`src/rtl/dcm_lock_sequencer.sv`:
```
// Lock sequencer for the second-stage DCM. It runs on the free-running
// BUS_CLK and pulses the DCM reset. It retries when lock does not arrive in
// time, and holds the downstream synchronous reset until LOCKED has been
// stable for a programmable number of cycles. It also keeps saturating
// counters of failed lock attempts and of relock events.
module dcm_lock_sequencer #(
    parameter int RST_CYCLES    = 4,
    parameter int LOCK_TIMEOUT  = 100000,
    parameter int STABLE_CYCLES = 1024,
    parameter int CNT_WIDTH     = 8
) (
    input  logic                 BUS_CLK,
    input  logic                 BUS_RST,
    input  logic                 LOCKED,
    input  logic                 CLKFX_STOPPED,
    output logic                 DCM_RST,
    output logic                 SYS_RST,
    output logic                 LOCK_OK,
    output logic [CNT_WIDTH-1:0] FAIL_CNT,
    output logic [CNT_WIDTH-1:0] RELOCK_CNT
);

    // The phase counter only has to reach (largest duration - 1).
    localparam int MAX_AB = (RST_CYCLES > LOCK_TIMEOUT) ? RST_CYCLES : LOCK_TIMEOUT;
    localparam int MAX_P  = (MAX_AB > STABLE_CYCLES) ? MAX_AB : STABLE_CYCLES;
    localparam int CW     = (MAX_P > 1) ? $clog2(MAX_P) : 1;

    typedef enum logic [3:0] {
        RESET_DCM = 4'b0001,
        WAIT_LOCK = 4'b0010,
        STABLE    = 4'b0100,
        RUN       = 4'b1000
    } state_t;

    state_t          state;
    state_t          state_nx;
    logic [CW-1:0]   cnt;
    logic [CW-1:0]   cnt_nx;
    logic            fail_inc;
    logic            relock_inc;
    logic            lock_p0;
    logic            lock_s;
    logic            stop_p0;
    logic            stop_s;
    logic            lock_bad;

    // Status counters stop at all-ones instead of wrapping back to zero.
    function automatic logic [CNT_WIDTH-1:0] sat_inc(input logic [CNT_WIDTH-1:0] v);
        logic [CNT_WIDTH-1:0] one;
        one = {{(CNT_WIDTH-1){1'b0}}, 1'b1};
        return (&v) ? v : v + one;
    endfunction

    // Two-flop synchronisers for the DCM status inputs (asynchronous to BUS_CLK).
    always_ff @(posedge BUS_CLK or posedge BUS_RST) begin
        if (BUS_RST) begin
            lock_p0 <= 1'b0;
            lock_s  <= 1'b0;
            stop_p0 <= 1'b0;
            stop_s  <= 1'b0;
        end else begin
            lock_p0 <= LOCKED;
            lock_s  <= lock_p0;
            stop_p0 <= CLKFX_STOPPED;
            stop_s  <= stop_p0;
        end
    end

    // Lock is usable only while LOCKED is high and CLKFX is still running.
    assign lock_bad = !lock_s || stop_s;

    // Next-state, phase counter and counter-event decode.
    always_comb begin
        state_nx   = state;
        cnt_nx     = cnt + CW'(1);
        fail_inc   = 1'b0;
        relock_inc = 1'b0;
        case (state)
            RESET_DCM: begin
                if (cnt == CW'(RST_CYCLES - 1)) begin
                    state_nx = WAIT_LOCK;
                    cnt_nx   = '0;
                end
            end
            WAIT_LOCK: begin
                // A lock seen in the timeout cycle takes priority over the retry.
                if (!lock_bad) begin
                    state_nx = STABLE;
                    cnt_nx   = '0;
                end else if (cnt == CW'(LOCK_TIMEOUT - 1)) begin
                    state_nx = RESET_DCM;
                    cnt_nx   = '0;
                    fail_inc = 1'b1;
                end
            end
            STABLE: begin
                if (lock_bad) begin
                    state_nx = RESET_DCM;
                    cnt_nx   = '0;
                    fail_inc = 1'b1;
                end else if (cnt == CW'(STABLE_CYCLES - 1)) begin
                    state_nx = RUN;
                    cnt_nx   = '0;
                end
            end
            RUN: begin
                cnt_nx = '0;
                if (lock_bad) begin
                    state_nx   = RESET_DCM;
                    relock_inc = 1'b1;
                end
            end
            default: begin
                state_nx = RESET_DCM;
                cnt_nx   = '0;
            end
        endcase
    end

    // State, phase counter and saturating status counters.
    always_ff @(posedge BUS_CLK or posedge BUS_RST) begin
        if (BUS_RST) begin
            state      <= RESET_DCM;
            cnt        <= '0;
            FAIL_CNT   <= '0;
            RELOCK_CNT <= '0;
        end else begin
            state <= state_nx;
            cnt   <= cnt_nx;
            if (fail_inc) begin
                FAIL_CNT <= sat_inc(FAIL_CNT);
            end
            if (relock_inc) begin
                RELOCK_CNT <= sat_inc(RELOCK_CNT);
            end
        end
    end

    // Moore outputs come straight from one-hot state flops, so they are glitch-free.
    assign DCM_RST = state[0];
    assign LOCK_OK = state[3];
    assign SYS_RST = ~state[3];

endmodule

```
`config.mk`:
```
export PLATFORM = asap7
export DESIGN_NAME = dcm_lock_sequencer
export DESIGN_NICKNAME = d
export VERILOG_FILES = /design/src/rtl/dcm_lock_sequencer.sv
export SDC_FILE = /design/constraint.sdc
export NUM_CORES = 1
export LEC_CHECK = 0
export ABC_AREA = 1
export BUFFER_PORTS_ARGS = -buffer_cell BUFx4_ASAP7_75t_R
export CAP_MARGIN = 20
export CORE_MARGIN = 1
export CORE_UTILIZATION = 60
export CORNER = TC
export DETAILED_ROUTE_END_ITERATION = 8
export MAX_ROUTING_LAYER = M5
export PLACE_DENSITY_LB_ADDON = 0.3
export SYNTH_ARGS = -nofsm -noshare
export SYNTH_HDL_FRONTEND = slang
export SYNTH_SLANG_ARGS = --single-unit
```
`constraint.sdc`:
```
# times in ps, capacitances in fF
create_clock -name BUS_CLK -period 360 [get_ports BUS_CLK]
set_input_delay 90 -clock BUS_CLK [delete_from_list [all_inputs] [get_ports BUS_CLK]]
set_output_delay 90 -clock BUS_CLK [all_outputs]
set_load 2 [all_outputs]
```
==> PnR_summary.wiki, run 1 <==
{| class="wikitable"
! Metric !! Value
|-
| Outcome || finished clean
|-
| Number of unique standard cell types used by synthesis || 26
|-
| Setup ws final || slightly above 50 ps
|-
| Most frequent cells in the layout || NAND2x1_ASAP7_75t_R (42), DFFASRHQNx1_ASAP7_75t_R (41), TIEHIx1_ASAP7_75t_R (41)
|-
| Average wire per standard cell || 1.33 um
|-
| Fraction of the yosys area taken by sequential cells || 0.439
|-
| Critical path arrival || 345 ps
|-
| Commonest non-fill, non-tap cell in the layout || NAND2x1_ASAP7_75t_R
|-
| Hold Crit Depth || 1
|-
| M2 wire length || around 190 um
|-
| CP top delay family || simple AND/OR/NAND/NOR gates
|-
| Cell area after synthesis || 35.4 sq um
|-
| Switching Fraction || 0.417
|-
| Reg power frac || 0.400
|-
| Ratio of routed vias to standard cells || 5.62
|-
| Final setup skew || 5.54 ps
|-
| Cell Rows || 28
|-
| Clock tree from TritonCTS || done
|-
| Cell type contributing the most total cell area after synthesis || DFFASRHQNx1_ASAP7_75t_R
|-
| FMAX || 3.23 GHz
|-
| Worst Setup SP || cnt[0]
|-
| Post-Synthesis Mean Instance Area || approximately 0.14 sq um
|-
| Crit path buffers/inverters || 1
|-
| Clock sink total || 41
|-
| M4 WL || 33 um
|-
| Initial cell density of the core || 0.615
|-
| Via count || 2118
|-
| Die Footprint || 93.7 sq um
|-
| Highest-delay cell along the critical path || DFFASRHQNx1_ASAP7_75t_R
|-
| Power spent charging and discharging nets || ~120 uW
|-
| TritonCTS buffer count || 5
|-
| Final HPWL DP || between 400 and 500 um
|-
| Cell at the root of the clock tree || BUFx2_ASAP7_75t_R
|-
| Drt total wl || between 500 and 600 um
|-
| Critical path launch point type || flip-flop
|-
| Worst R2R Start || cnt[0]
|-
| Post-CTS Resized || 0
|-
| Remaining design rule violation count || 0
|-
| Synth Register Bits || 41
|-
| Clock period minus worst slack || roughly 310 ps
|-
| Depth of the CTS H-tree || 2
|-
| Critical Path Fanout Max || 17
|-
| Largest incremental delay on the critical path || roughly 83 ps
|-
| Amount of wire on M3 after detailed routing || around 260 um
|-
| Data required time of the worst path || 395 ps
|-
| Largest net degree at the start of global routing || 18
|-
| Number of fill cells || 323
|-
| Pleak || ~0.031 uW
|-
| Number of cells traversed by the worst register-to-register path || 8
|-
| Number of pins with negative max-slew slack in the final report || 0
|-
| Number of inserted diodes || 0
|-
| Unrepaired setup endpoints after global routing || false
|-
| Final Hold Fails || 0
|-
| Critical path destination || cnt[16]
|-
| Area share of the largest cell type after synthesis || 0.439
|-
| Headroom to the max-slew limit || 0.605
|-
| Nets || between 300 and 400
|-
| Clk network pwr share || 0.243
|-
| Iteration-0 DRC count of the detailed router || 37
|-
| Top routing layer in use || M5
|-
| Maximum root-to-sink buffer count || 2
|-
| Final cell count without fillers || between 300 and 400
|-
| Register-to-Register Setup Slack || 50 ps
|-
| Final setup violation count || 0
|-
| Wire length of the first global-routing pass || 862 um
|-
| Total power divided by cell area || just under 7000 nW/um^2
|-
| Worst Tran Pin Value || ~130 ps
|-
| Comb pwr share || 0.357
|-
| Util after Layout || 0.726
|-
| Overall global routing resource usage || 0.0946
|-
| Layout cell share with drive strength beyond 1 || 0.262
|-
| Floorplan Core Area || 57.6 sq um
|-
| Chip width || roughly 9.7 um
|-
| Count of cell instances traversed by the critical path || 8
|-
| Cell internal pwr || between 150 and 200 uW
|-
| 1st-pass router iterations || 4
|-
| Final sum of negative setup slack || 0 ps
|-
| Clock transition time at the flip-flop clock pins of the worst setup and hold paths || approximately 36 ps
|-
| Final global-route overflow total || 0
|-
| Critical Setup Path Class || flip-flop to flip-flop
|-
| DIE HEIGHT || approximately 9.7 um
|-
| Warnings from Yosys || 1
|-
| Final RePlAce weighted congestion || approximately 0.57
|-
| Final Cycle Share || 0.860
|-
| Synth-to-Final Area Change || 18.0%
|-
| Number of maximum-capacitance violations || 0
|-
| Synthesized instance count || 250
|-
| Cells along the critical path || NOR2x2, NAND2x2, NOR2x2, NAND3x2, NAND2x1, NAND2x2, INVx1, NOR3x1
|-
| Worst-case vdd ir drop || 2060 uV
|-
| Number of hold buffers added after CTS || 0
|-
| Synth top area cells || DFFASRHQNx1_ASAP7_75t_R (44%), NAND2x1_ASAP7_75t_R (10%), XOR2x2_ASAP7_75t_R (6.8%)
|-
| Setup fix buffers added after clock tree synthesis || 0
|-
| Pre-CTS setup slack || about 47 ps
|-
| Clock Latency Late Sink || between 50 and 60 ps
|-
| Min-Delay Path Class || input pin to flip-flop
|-
| Placed instance count || ~370
|-
| Number of global-route vias before repair || 2037
|-
| Crit. End Element || flip-flop
|-
| Number of nets with antenna violations after routing || 0
|-
| Number of I/O pins || 23
|-
| Port bufs || 22
|-
| Endpoint of the lowest-slack register-to-register path || cnt[16]
|}
## synthesized netlist by cell type (all sizes together)
cell type / number
NAND3: 11
NAND2: 46
DFFASRHQN: 41
NOR3: 3
TIEHI: 1
OR4: 2
OR3: 4
NOR2: 30
BUF: 2
AND3: 14
XNOR2: 3
XOR2: 16
AND2: 16
INV: 42
AO21: 9
OAI21: 7
AOI21: 2
OA21: 1
## cell type report
class / count / area [sq um] / share of cell area
flip-flops and latches: 41 / 15.5 / 0.372
inverters: 42 / 1.95 / 0.0468
well taps: 56 / 1.63 / 0.0391
clock buffers: 7 / 0.612 / 0.0147
multi-input cells: 164 / 17.7 / 0.423
repair buffers: 25 / 2.51 / 0.0600
tie cells: 41 / 1.79 / 0.0429
clock inverters: 1 / 0.0729 / 0.00175
## through the flow
step / power [uW] / hold WS (ps) / cell area (sq um)
final: 287 / 38.0 / 41.8
after detailed placement: 221 / 47.2 / 41.1
after floorplan: 205 / 46.6 / 37.1
after CTS: 289 / 35.6 / 41.8
after global placement: 219 / 46.7 / 41.1
after global routing: 298 / 31.8 / 41.8
## power groups by stage
| stage | Clock (uW) | Combinational [uW] | Sequential, uW |
|---|---|---|---|
| floorplan | 0 | 88.7 | 117 |
| global placement | 0 | 102 | 117 |
| detailed placement | 0 | 103 | 118 |
| CTS | 71.3 | 103 | 115 |
| global route | 74.2 | 108 | 115 |
| finish | 69.7 | 102 | 115 |
## logic make-up (layout without fill, tap and decap cells)
logic type,count (synthesis),in the layout,share of synthesized area
AOI/OAI and AO/OA,19,19,0.0548
xor gates and xnor gates,19,19,0.0865
buffers and inverters,44,75,0.0610
DFF,41,41,0.439
other,1,41,0.00124
and+or+nand+nor,126,126,0.357
## worst min path at each step
stage | startpoint | to | slack (ps)
3_5_place_dp | stop_p0 | stop_s | 47
2_1_floorplan | lock_p0 | lock_s | 47
4_1_cts | LOCKED | lock_p0 | 36
3_3_place_gp | lock_p0 | lock_s | 47
5_1_grt | LOCKED | lock_p0 | 32
6_report | LOCKED | lock_p0 | 38
## registers in the layout (all words and copies together) (netlist names)
signal	count
lock_s	1
FAIL_CNT	8
cnt	17
state	4
stop_p0	1
stop_s	1
lock_p0	1
RELOCK_CNT	8
## metal layers
| metal | vias to the layer above | global-route usage |
|---|---|---|
| M7 | - | - |
| M6 | 0 | - |
| M5 | 0 | 0.0244 |
| M4 | 19 | 0.0221 |
| M3 | 77 | 0.151 |
| M2 | 1167 | 0.157 |
| M1 | 855 | - |
Note: power is estimated with default switching activity, not from simulation.
==> inputs of run 2 (changes only) <==
--- a/config.mk
+++ b/config.mk
@@ -5,11 +5,10 @@
 export SDC_FILE = /design/constraint.sdc
 export NUM_CORES = 1
 export LEC_CHECK = 0
-export ABC_AREA = 1
 export BUFFER_PORTS_ARGS = -buffer_cell BUFx4_ASAP7_75t_R
 export CAP_MARGIN = 20
 export CORE_MARGIN = 1
-export CORE_UTILIZATION = 60
+export CORE_UTILIZATION = 59
 export CORNER = TC
 export DETAILED_ROUTE_END_ITERATION = 8
 export MAX_ROUTING_LAYER = M5
==> run 2 against run 1 <==
Worst hold slack got worse by 1.3 ps. Sequential power fell by 8%. Largest cell class is now registers. Highest routed layer unchanged. Clock-buffer cell count did not move. Largest power group unchanged.
==> PnR_summary.wiki, run 2 <==
{| class="wikitable"
! Metric !! Value
|-
| DIE HEIGHT || 9.14 um (was 9.68 um)
|-
| Placed instance count || 307 (was 369)
|-
| Synth-to-Final Area Change || 22.4% (was 18.0%)
|-
| Critical path arrival || 364 ps (was 345 ps)
|-
| Nets || 266 (was 324)
|-
| Die Footprint || 83.5 sq um (was 93.7 sq um)
|-
| TritonCTS buffer count || 5 (unchanged)
|-
| Chip width || 9.14 um (was 9.68 um)
|-
| Final global-route overflow total || 0 (unchanged)
|-
| Cell Rows || 26 (was 28)
|-
| Worst Tran Pin Value || 81.4 ps (was 126 ps)
|-
| Clock transition time at the flip-flop clock pins of the worst setup and hold paths || 38 ps (was 36 ps)
|-
| Number of pins with negative max-slew slack in the final report || 0 (unchanged)
|-
| Register containing the most flip-flops in the final layout || cnt (unchanged)
|-
| Unrepaired setup endpoints after global routing || false (unchanged)
|-
| Fin Hold WS || 36.7 ps (was 38.0 ps)
|-
| Iteration-0 DRC count of the detailed router || 23 (was 37)
|-
| Pre-CTS setup slack || 43.5 ps (was 46.6 ps)
|-
| Biggest registers after layout || cnt x17, FAIL_CNT x8, RELOCK_CNT x8 (unchanged)
|-
| Total power divided by cell area || 7520 nW/um^2 (was 6870 nW/um^2)
|-
| Average wire per standard cell || 1.46 um (was 1.33 um)
|-
| Critical Setup Path Class || flip-flop to flip-flop (unchanged)
|-
| Number of unique standard cell types used by synthesis || 28 (was 26)
|-
| M2 wire length || 178 um (was 191 um)
|-
| Cell at the root of the clock tree || BUFx2_ASAP7_75t_R (unchanged)
|-
| Final RePlAce weighted congestion || 0.574 (was 0.571)
|-
| Post-DP Area || 36.0 sq um (was 41.1 sq um)
|-
| Worst-case vdd ir drop || 1870 uV (was 2060 uV)
|-
| Clock period minus worst slack || 322 ps (was 310 ps)
|-
| Port bufs || 22 (unchanged)
|-
| Wire length of the first global-routing pass || 793 um (was 862 um)
|-
| Synth Register Bits || 41 (unchanged)
|-
| Clock tree from TritonCTS || done (unchanged)
|-
| Crit. End Element || flip-flop (unchanged)
|-
| Fraction of the yosys area taken by sequential cells || 0.517 (was 0.439)
|-
| Data required time of the worst path || 403 ps (was 395 ps)
|-
| Most frequent cells after synthesis || DFFASRHQNx1_ASAP7_75t_R (41), INVx1_ASAP7_75t_R (27), AND4x1_ASAP7_75t_R (12), XNOR2x2_ASAP7_75t_R (11) (was NAND2x1_ASAP7_75t_R (42), DFFASRHQNx1_ASAP7_75t_R (41), INVx1_ASAP7_75t_R (37), NOR2x1_ASAP7_75t_R (27), AND2x2_ASAP7_75t_R (16))
|-
| Final sum of negative setup slack || 0 ps (unchanged)
|-
| Final cell count without fillers || 315 (was 377)
|-
| Final Hold Fails || 0 (unchanged)
|-
| Critical Path Fanout Max || 8 (was 17)
|-
| Most frequent cells in the layout || DFFASRHQNx1_ASAP7_75t_R (41), TIEHIx1_ASAP7_75t_R (41), INVx1_ASAP7_75t_R (27) (was NAND2x1_ASAP7_75t_R (42), DFFASRHQNx1_ASAP7_75t_R (41), TIEHIx1_ASAP7_75t_R (41))
|-
| Pleak || 0.0286 uW (was 0.0310 uW)
|-
| Number of maximum-capacitance violations || 0 (unchanged)
|-
| Final setup violation count || 0 (unchanged)
|-
| Clock Latency Late Sink || 54 ps (about the same)
|-
| Worst Setup SP || cnt[3] (was cnt[0])
|-
| Area share of the largest cell type after synthesis || 0.517 (was 0.439)
|-
| 1st-pass router iterations || 3 (was 4)
|-
| Register-to-Register Setup Slack || 38 ps (was 50 ps)
|-
| M4 WL || 28 um (was 33 um)
|-
| Via count || 1941 (was 2118)
|-
| Drt total wl || 461 um (was 502 um)
|-
| Number of cells traversed by the worst register-to-register path || 6 (was 8)
|-
| Overall global routing resource usage || 0.0912 (was 0.0946)
|-
| Number of fill cells || 258 (was 323)
|-
| Final Cycle Share || 0.893 (was 0.860)
|-
| Cell type contributing the most total cell area after synthesis || DFFASRHQNx1_ASAP7_75t_R (unchanged)
|-
| Hold endpoint || stop_p0 (was lock_p0)
|-
| Synthesized instance count || 188 (was 250)
|-
| Setup fix buffers added after clock tree synthesis || 0 (unchanged)
|-
| Maximum root-to-sink buffer count || 2 (unchanged)
|-
| Number of hold buffers added after CTS || 0 (unchanged)
|-
| Number of global-route vias before repair || 1794 (was 2037)
|-
| Hold Crit Start || CLKFX_STOPPED (was LOCKED)
|-
| Depth of the CTS H-tree || 2 (unchanged)
|-
| Final setup skew || 5.05 ps (was 5.54 ps)
|-
| Setup ws final || 38.4 ps (was 50.4 ps)
|-
| Min-Delay Path Class || input pin to flip-flop (unchanged)
|-
| Number of nets with antenna violations after routing || 0 (unchanged)
|-
| Ratio of routed vias to standard cells || 6.16 (was 5.62)
|-
| Floorplan Core Area || 49.7 sq um (was 57.6 sq um)
|-
| Final cell area excluding filler cells || 36.8 sq um (was 41.8 sq um)
|-
| Most frequently used cell type in the post-synthesis netlist || DFFASRHQNx1_ASAP7_75t_R (was NAND2x1_ASAP7_75t_R)
|-
| Largest net degree at the start of global routing || 27 (was 18)
|-
| Warnings from Yosys || 1 (unchanged)
|-
| Number of inserted diodes || 0 (unchanged)
|-
| Headroom to the max-slew limit || 0.746 (was 0.605)
|-
| Flip-flop count of the largest register after layout || 17 (unchanged)
|-
| Layout cell share with drive strength beyond 1 || 0.285 (was 0.262)
|-
| FMAX || 3.11 GHz (was 3.23 GHz)
|-
| Synth top area cells || DFFASRHQNx1_ASAP7_75t_R (52%), XNOR2x2_ASAP7_75t_R (5.9%), AND4x1_ASAP7_75t_R (4.1%) (was DFFASRHQNx1_ASAP7_75t_R (44%), NAND2x1_ASAP7_75t_R (10%), XOR2x2_ASAP7_75t_R (6.8%))
|-
| Clock sink total || 41 (unchanged)
|-
| Hold Crit Depth || 1 (unchanged)
|-
| Endpoint of the lowest-slack register-to-register path || cnt[16] (unchanged)
|-
| Post-CTS Resized || 0 (unchanged)
|-
| Initial cell density of the core || 0.605 (was 0.615)
|-
| Remaining design rule violation count || 0 (unchanged)
|-
| Worst R2R Start || cnt[3] (was cnt[0])
|-
| Post-Synthesis Mean Instance Area || 0.160 sq um (was 0.142 sq um)
|-
| Share of synthesized flip-flops with an asynchronous set or reset || 1.00 (unchanged)
|-
| Outcome || finished clean (unchanged)
|-
| Amount of wire on M3 after detailed routing || 248 um (was 260 um)
|-
| Post-synth top flop || DFFASRHQNx1_ASAP7_75t_R (unchanged)
|-
| Cell area after synthesis || 30.1 sq um (was 35.4 sq um)
|-
| Number of I/O pins || 23 (unchanged)
|-
| Final HPWL DP || 347 um (was 405 um)
|-
| Critical path launch point type || flip-flop (unchanged)
|}
==> run 2: routing by layer <==
metal / track usage / vias up / share of wire
M1: - / 754 / -
M2: 0.161 / 1085 / 0.39
M3: 0.146 / 86 / 0.54
M4: 0.0168 / 16 / 0.061
M5: 0.0155 / 0 / 0.013
M6: - / 0 / 0
M7: - / - / 0
==> run 2: worst max-delay path by stage <==
stage | to | slack [ps] | cells past startpoint
after detailed placement | cnt[16] | 44 | 6
after global routing | cnt[16] | 31 | 6
after global placement | cnt[16] | 48 | 6
after CTS | cnt[16] | 38 | 6
final | cnt[16] | 38 | 6
after floorplan | cnt[11] | 14 | 7
==> run 2: logic make-up after synthesis <==
kind of cell | synth area share
buffers and inverters | 0.0470
XOR/XNOR | 0.0854
flip-flops | 0.517
AO/OA/AOI/OAI | 0.0737
AND/OR/NAND/NOR | 0.275
other | 0.00145
==> run 2: critical path: stages (launching register included) <==
cell                     delay [ps]
DFFASRHQNx1_ASAP7_75t_R          78
OR5x1_ASAP7_75t_R                55
BUFx3_ASAP7_75t_R                29
OR3x1_ASAP7_75t_R                44
OR4x1_ASAP7_75t_R                48
XOR2x2_ASAP7_75t_R               38
AND2x4_ASAP7_75t_R               18
==> run 2: final cells by class <==
class,instances,area [sq um],area share
Sequential cell,41,15.5,0.422
Multi-Input combinational cell,117,13.1,0.355
Timing Repair Buffer,29,2.86,0.0777
Tie cell,41,1.79,0.0487
Tap cell,52,1.52,0.0412
Inverter,27,1.18,0.0321
Clock buffer,7,0.744,0.0202
Clock inverter,1,0.102,0.00277
==> run 2: where the power goes <==
part	total (uW)	internal, uW	switching, uW	leakage [uW]
clock	81.5	36.9	44.6	0.00101
combinational	89.1	40.3	48.8	0.0216
sequential	106	96.7	9.34	0.00604
total	277	174	103	0.0286
==> run 2: metrics by stage <==
stage,util,power [uW]
2_1_floorplan,-,185
3_3_place_gp,0.724,197
3_5_place_dp,0.724,197
4_1_cts,0.741,276
5_1_grt,0.741,285
6_report,0.741,277
==> inputs of run 3 (changes only) <==
--- a/config.mk
+++ b/config.mk
@@ -13,6 +13,7 @@
 export DETAILED_ROUTE_END_ITERATION = 8
 export MAX_ROUTING_LAYER = M5
 export PLACE_DENSITY_LB_ADDON = 0.3
+export SETUP_SLACK_MARGIN = 50.0
 export SYNTH_ARGS = -nofsm -noshare
 export SYNTH_HDL_FRONTEND = slang
 export SYNTH_SLANG_ARGS = --single-unit
==> run 3 against run 2 <==
Register-to-register slack gained 7 ps. Die area is the same. Utilization grew 1.6 points.
==> PnR_summary.wiki, run 3 (synthesized netlist as in run 2, its figures left out) <==
{| class="wikitable"
! Metric !! Value
|-
| Outcome || finished clean (unchanged)
|-
| Largest net degree at the start of global routing || 18 (was 27)
|-
| Crit. End Element || flip-flop (unchanged)
|-
| Final setup violation count || 0 (unchanged)
|-
| Pleak || 0.0303 uW (was 0.0286 uW)
|-
| Critical Setup Path Class || flip-flop to flip-flop (unchanged)
|-
| M4 WL || 34 um (was 28 um)
|-
| Via count || 2021 (was 1941)
|-
| Clock Latency Late Sink || 52 ps (was 54 ps)
|-
| Register area || 15.5 sq um (unchanged)
|-
| Chip width || 9.14 um (unchanged)
|-
| Most frequent cells in the layout || DFFASRHQNx1_ASAP7_75t_R (41), TIEHIx1_ASAP7_75t_R (41), INVx1_ASAP7_75t_R (27) (unchanged)
|-
| M2 wire length || 179 um (was 178 um)
|-
| Final cell area excluding filler cells || 37.6 sq um (was 36.8 sq um)
|-
| Final cell count without fillers || 323 (was 315)
|-
| Clock period minus worst slack || 315 ps (was 322 ps)
|-
| Number of pins with negative max-slew slack in the final report || 0 (unchanged)
|-
| Clock sink total || 41 (unchanged)
|-
| Total power divided by cell area || 7360 nW/um^2 (was 7520 nW/um^2)
|-
| DIE HEIGHT || 9.14 um (unchanged)
|-
| Final sum of negative setup slack || 0 ps (unchanged)
|-
| Clock tree from TritonCTS || done (unchanged)
|-
| Biggest registers after layout || cnt x17, FAIL_CNT x8, RELOCK_CNT x8 (unchanged)
|-
| Overall global routing resource usage || 0.0932 (was 0.0912)
|-
| Data required time of the worst path || 397 ps (was 403 ps)
|-
| Critical path launch point type || flip-flop (unchanged)
|-
| FMAX || 3.18 GHz (was 3.11 GHz)
|-
| Critical path arrival || 352 ps (was 364 ps)
|-
| Wire length of the first global-routing pass || 796 um (was 793 um)
|-
| Amount of wire on M3 after detailed routing || 252 um (was 248 um)
|-
| Placed instance count || 306 (was 307)
|-
| Cell Rows || 26 (unchanged)
|-
| Synth-to-Final Area Change || 25.1% (was 22.4%)
|-
| Number of nets with antenna violations after routing || 0 (unchanged)
|-
| Port bufs || 22 (unchanged)
|-
| Final setup skew || 4.89 ps (was 5.05 ps)
|-
| Remaining design rule violation count || 0 (unchanged)
|-
| Number of maximum-capacitance violations || 0 (unchanged)
|-
| Min-Delay Path Class || input pin to flip-flop (unchanged)
|-
| Ratio of routed vias to standard cells || 6.26 (was 6.16)
|-
| Die Footprint || 83.5 sq um (unchanged)
|-
| Depth of the CTS H-tree || 2 (unchanged)
|-
| Number of inserted diodes || 0 (unchanged)
|-
| Cell at the root of the clock tree || BUFx2_ASAP7_75t_R (unchanged)
|-
| Headroom to the max-slew limit || 0.725 (was 0.746)
|-
| Worst Tran Pin Value || 88.0 ps (was 81.4 ps)
|-
| Number of I/O pins || 23 (unchanged)
|-
| Clock transition time at the flip-flop clock pins of the worst setup and hold paths || 33 ps (was 38 ps)
|-
| Final Hold Fails || 0 (unchanged)
|-
| Final RePlAce weighted congestion || 0.560 (was 0.574)
|-
| Unrepaired setup endpoints after global routing || true (was false)
|-
| Number of fill cells || 256 (was 258)
|-
| Worst-case vdd ir drop || 2650 uV (was 1870 uV)
|-
| Final Cycle Share || 0.874 (was 0.893)
|-
| Initial cell density of the core || 0.605 (unchanged)
|-
| Maximum root-to-sink buffer count || 2 (unchanged)
|-
| Util after Layout || 0.757 (was 0.741)
|-
| TritonCTS buffer count || 5 (unchanged)
|-
| Post-DP Area || 35.9 sq um (was 36.0 sq um)
|-
| Number of global-route vias before repair || 1843 (was 1794)
|-
| Average wire per standard cell || 1.49 um (was 1.46 um)
|-
| Iteration-0 DRC count of the detailed router || 45 (was 23)
|-
| Flip-flop count of the largest register after layout || 17 (unchanged)
|-
| Critical Path Fanout Max || 8 (unchanged)
|-
| Nets || 275 (was 266)
|-
| Multi-input gate area in the final layout || 13.2 sq um (was 13.1 sq um)
|-
| Final HPWL DP || 354 um (was 347 um)
|-
| Floorplan Core Area || 49.7 sq um (unchanged)
|-
| Register containing the most flip-flops in the final layout || cnt (unchanged)
|-
| Drt total wl || 482 um (was 461 um)
|-
| Layout cell share with drive strength beyond 1 || 0.314 (was 0.285)
|-
| 1st-pass router iterations || 4 (was 3)
|-
| Final global-route overflow total || 0 (unchanged)
|-
| Power Total || 277 uW (about the same)
|}
run 3: changes by cell type in the layout (fill, tap and decap cells not counted):
cell,previous run,this run
INVx5_ASAP7_75t_R,1,0
BUFx3_ASAP7_75t_R,7,14
OR3x1_ASAP7_75t_R,10,9
BUFx2_ASAP7_75t_R,5,6
NAND3x1_ASAP7_75t_R,2,1
NAND3x2_ASAP7_75t_R,0,1
OR3x2_ASAP7_75t_R,1,2
BUFx10_ASAP7_75t_R,1,0
BUFx6f_ASAP7_75t_R,0,2
run 3: area by class of cell:
cell class / instances / area share
clock buffer: 7 / 0.0163
inverter: 27 / 0.0314
multi-input combinational: 117 / 0.351
sequential: 41 / 0.413
tap: 52 / 0.0403
tie: 41 / 0.0477
timing repair buffer: 38 / 0.100
run 3: metal layers:
| layer | vias up | global-route usage | share of wire |
|---|---|---|---|
| M7 | - | - | 0 |
| M6 | 0 | - | 0 |
| M5 | 0 | 0.0230 | 0.031 |
| M4 | 25 | 0.0172 | 0.071 |
| M3 | 112 | 0.151 | 0.52 |
| M2 | 1114 | 0.156 | 0.37 |
| M1 | 770 | - | - |
run 3: path summary, 6_finish.rpt:
| check | from | endpoint | slack (ps) | depth (start not counted) |
|---|---|---|---|---|
| min in group asynchronous | BUS_RST | FAIL_CNT[4] | 57 | 2 |
| min | CLKFX_STOPPED | stop_p0 | 41 | 1 |
| max in group asynchronous | BUS_RST | state[0] | 208 | 3 |
| min reg2reg | lock_p0 | lock_s | 46 | 1 |
| max | cnt[4] | cnt[16] | 45 | 6 |
| max reg2reg | cnt[4] | cnt[16] | 45 | 6 |
run 3: timing repair:
| action | CTS | global route |
|---|---|---|
| pin swaps | 1 | 0 |
| endpoints found under the setup margin | 17 | 10 |
| setup buffers | 4 | 6 |
| hold buffers | 0 | 0 |
| gates resized for setup | 0 | 2 |
run 3: power by group:
part / switching, uW / internal [uW] / total, uW / leakage, uW
logic: 53.0 / 52.8 / 106 / 0.0236
registers: 8.58 / 96.8 / 105 / 0.00604
clock network: 39.6 / 26.2 / 65.8 / 0.000648
run 3: critical path, cell delays in order, from the launching register on:
cell                     delay [ps]
DFFASRHQNx1_ASAP7_75t_R          68
OR5x1_ASAP7_75t_R                56
BUFx3_ASAP7_75t_R                30
OR3x2_ASAP7_75t_R                44
OR4x1_ASAP7_75t_R                46
XOR2x2_ASAP7_75t_R               37
AND2x4_ASAP7_75t_R               18
run 3: metrics by stage:
step / setup WS [ps] / hold slack (ps)
6_report: 45.3 / 40.7
4_1_cts: 41.5 / 38.9
3_3_place_gp: 47.8 / 46.8
3_5_place_dp: 43.7 / 47.5
2_1_floorplan: 14.0 / 46.6
5_1_grt: 43.5 / 35.4
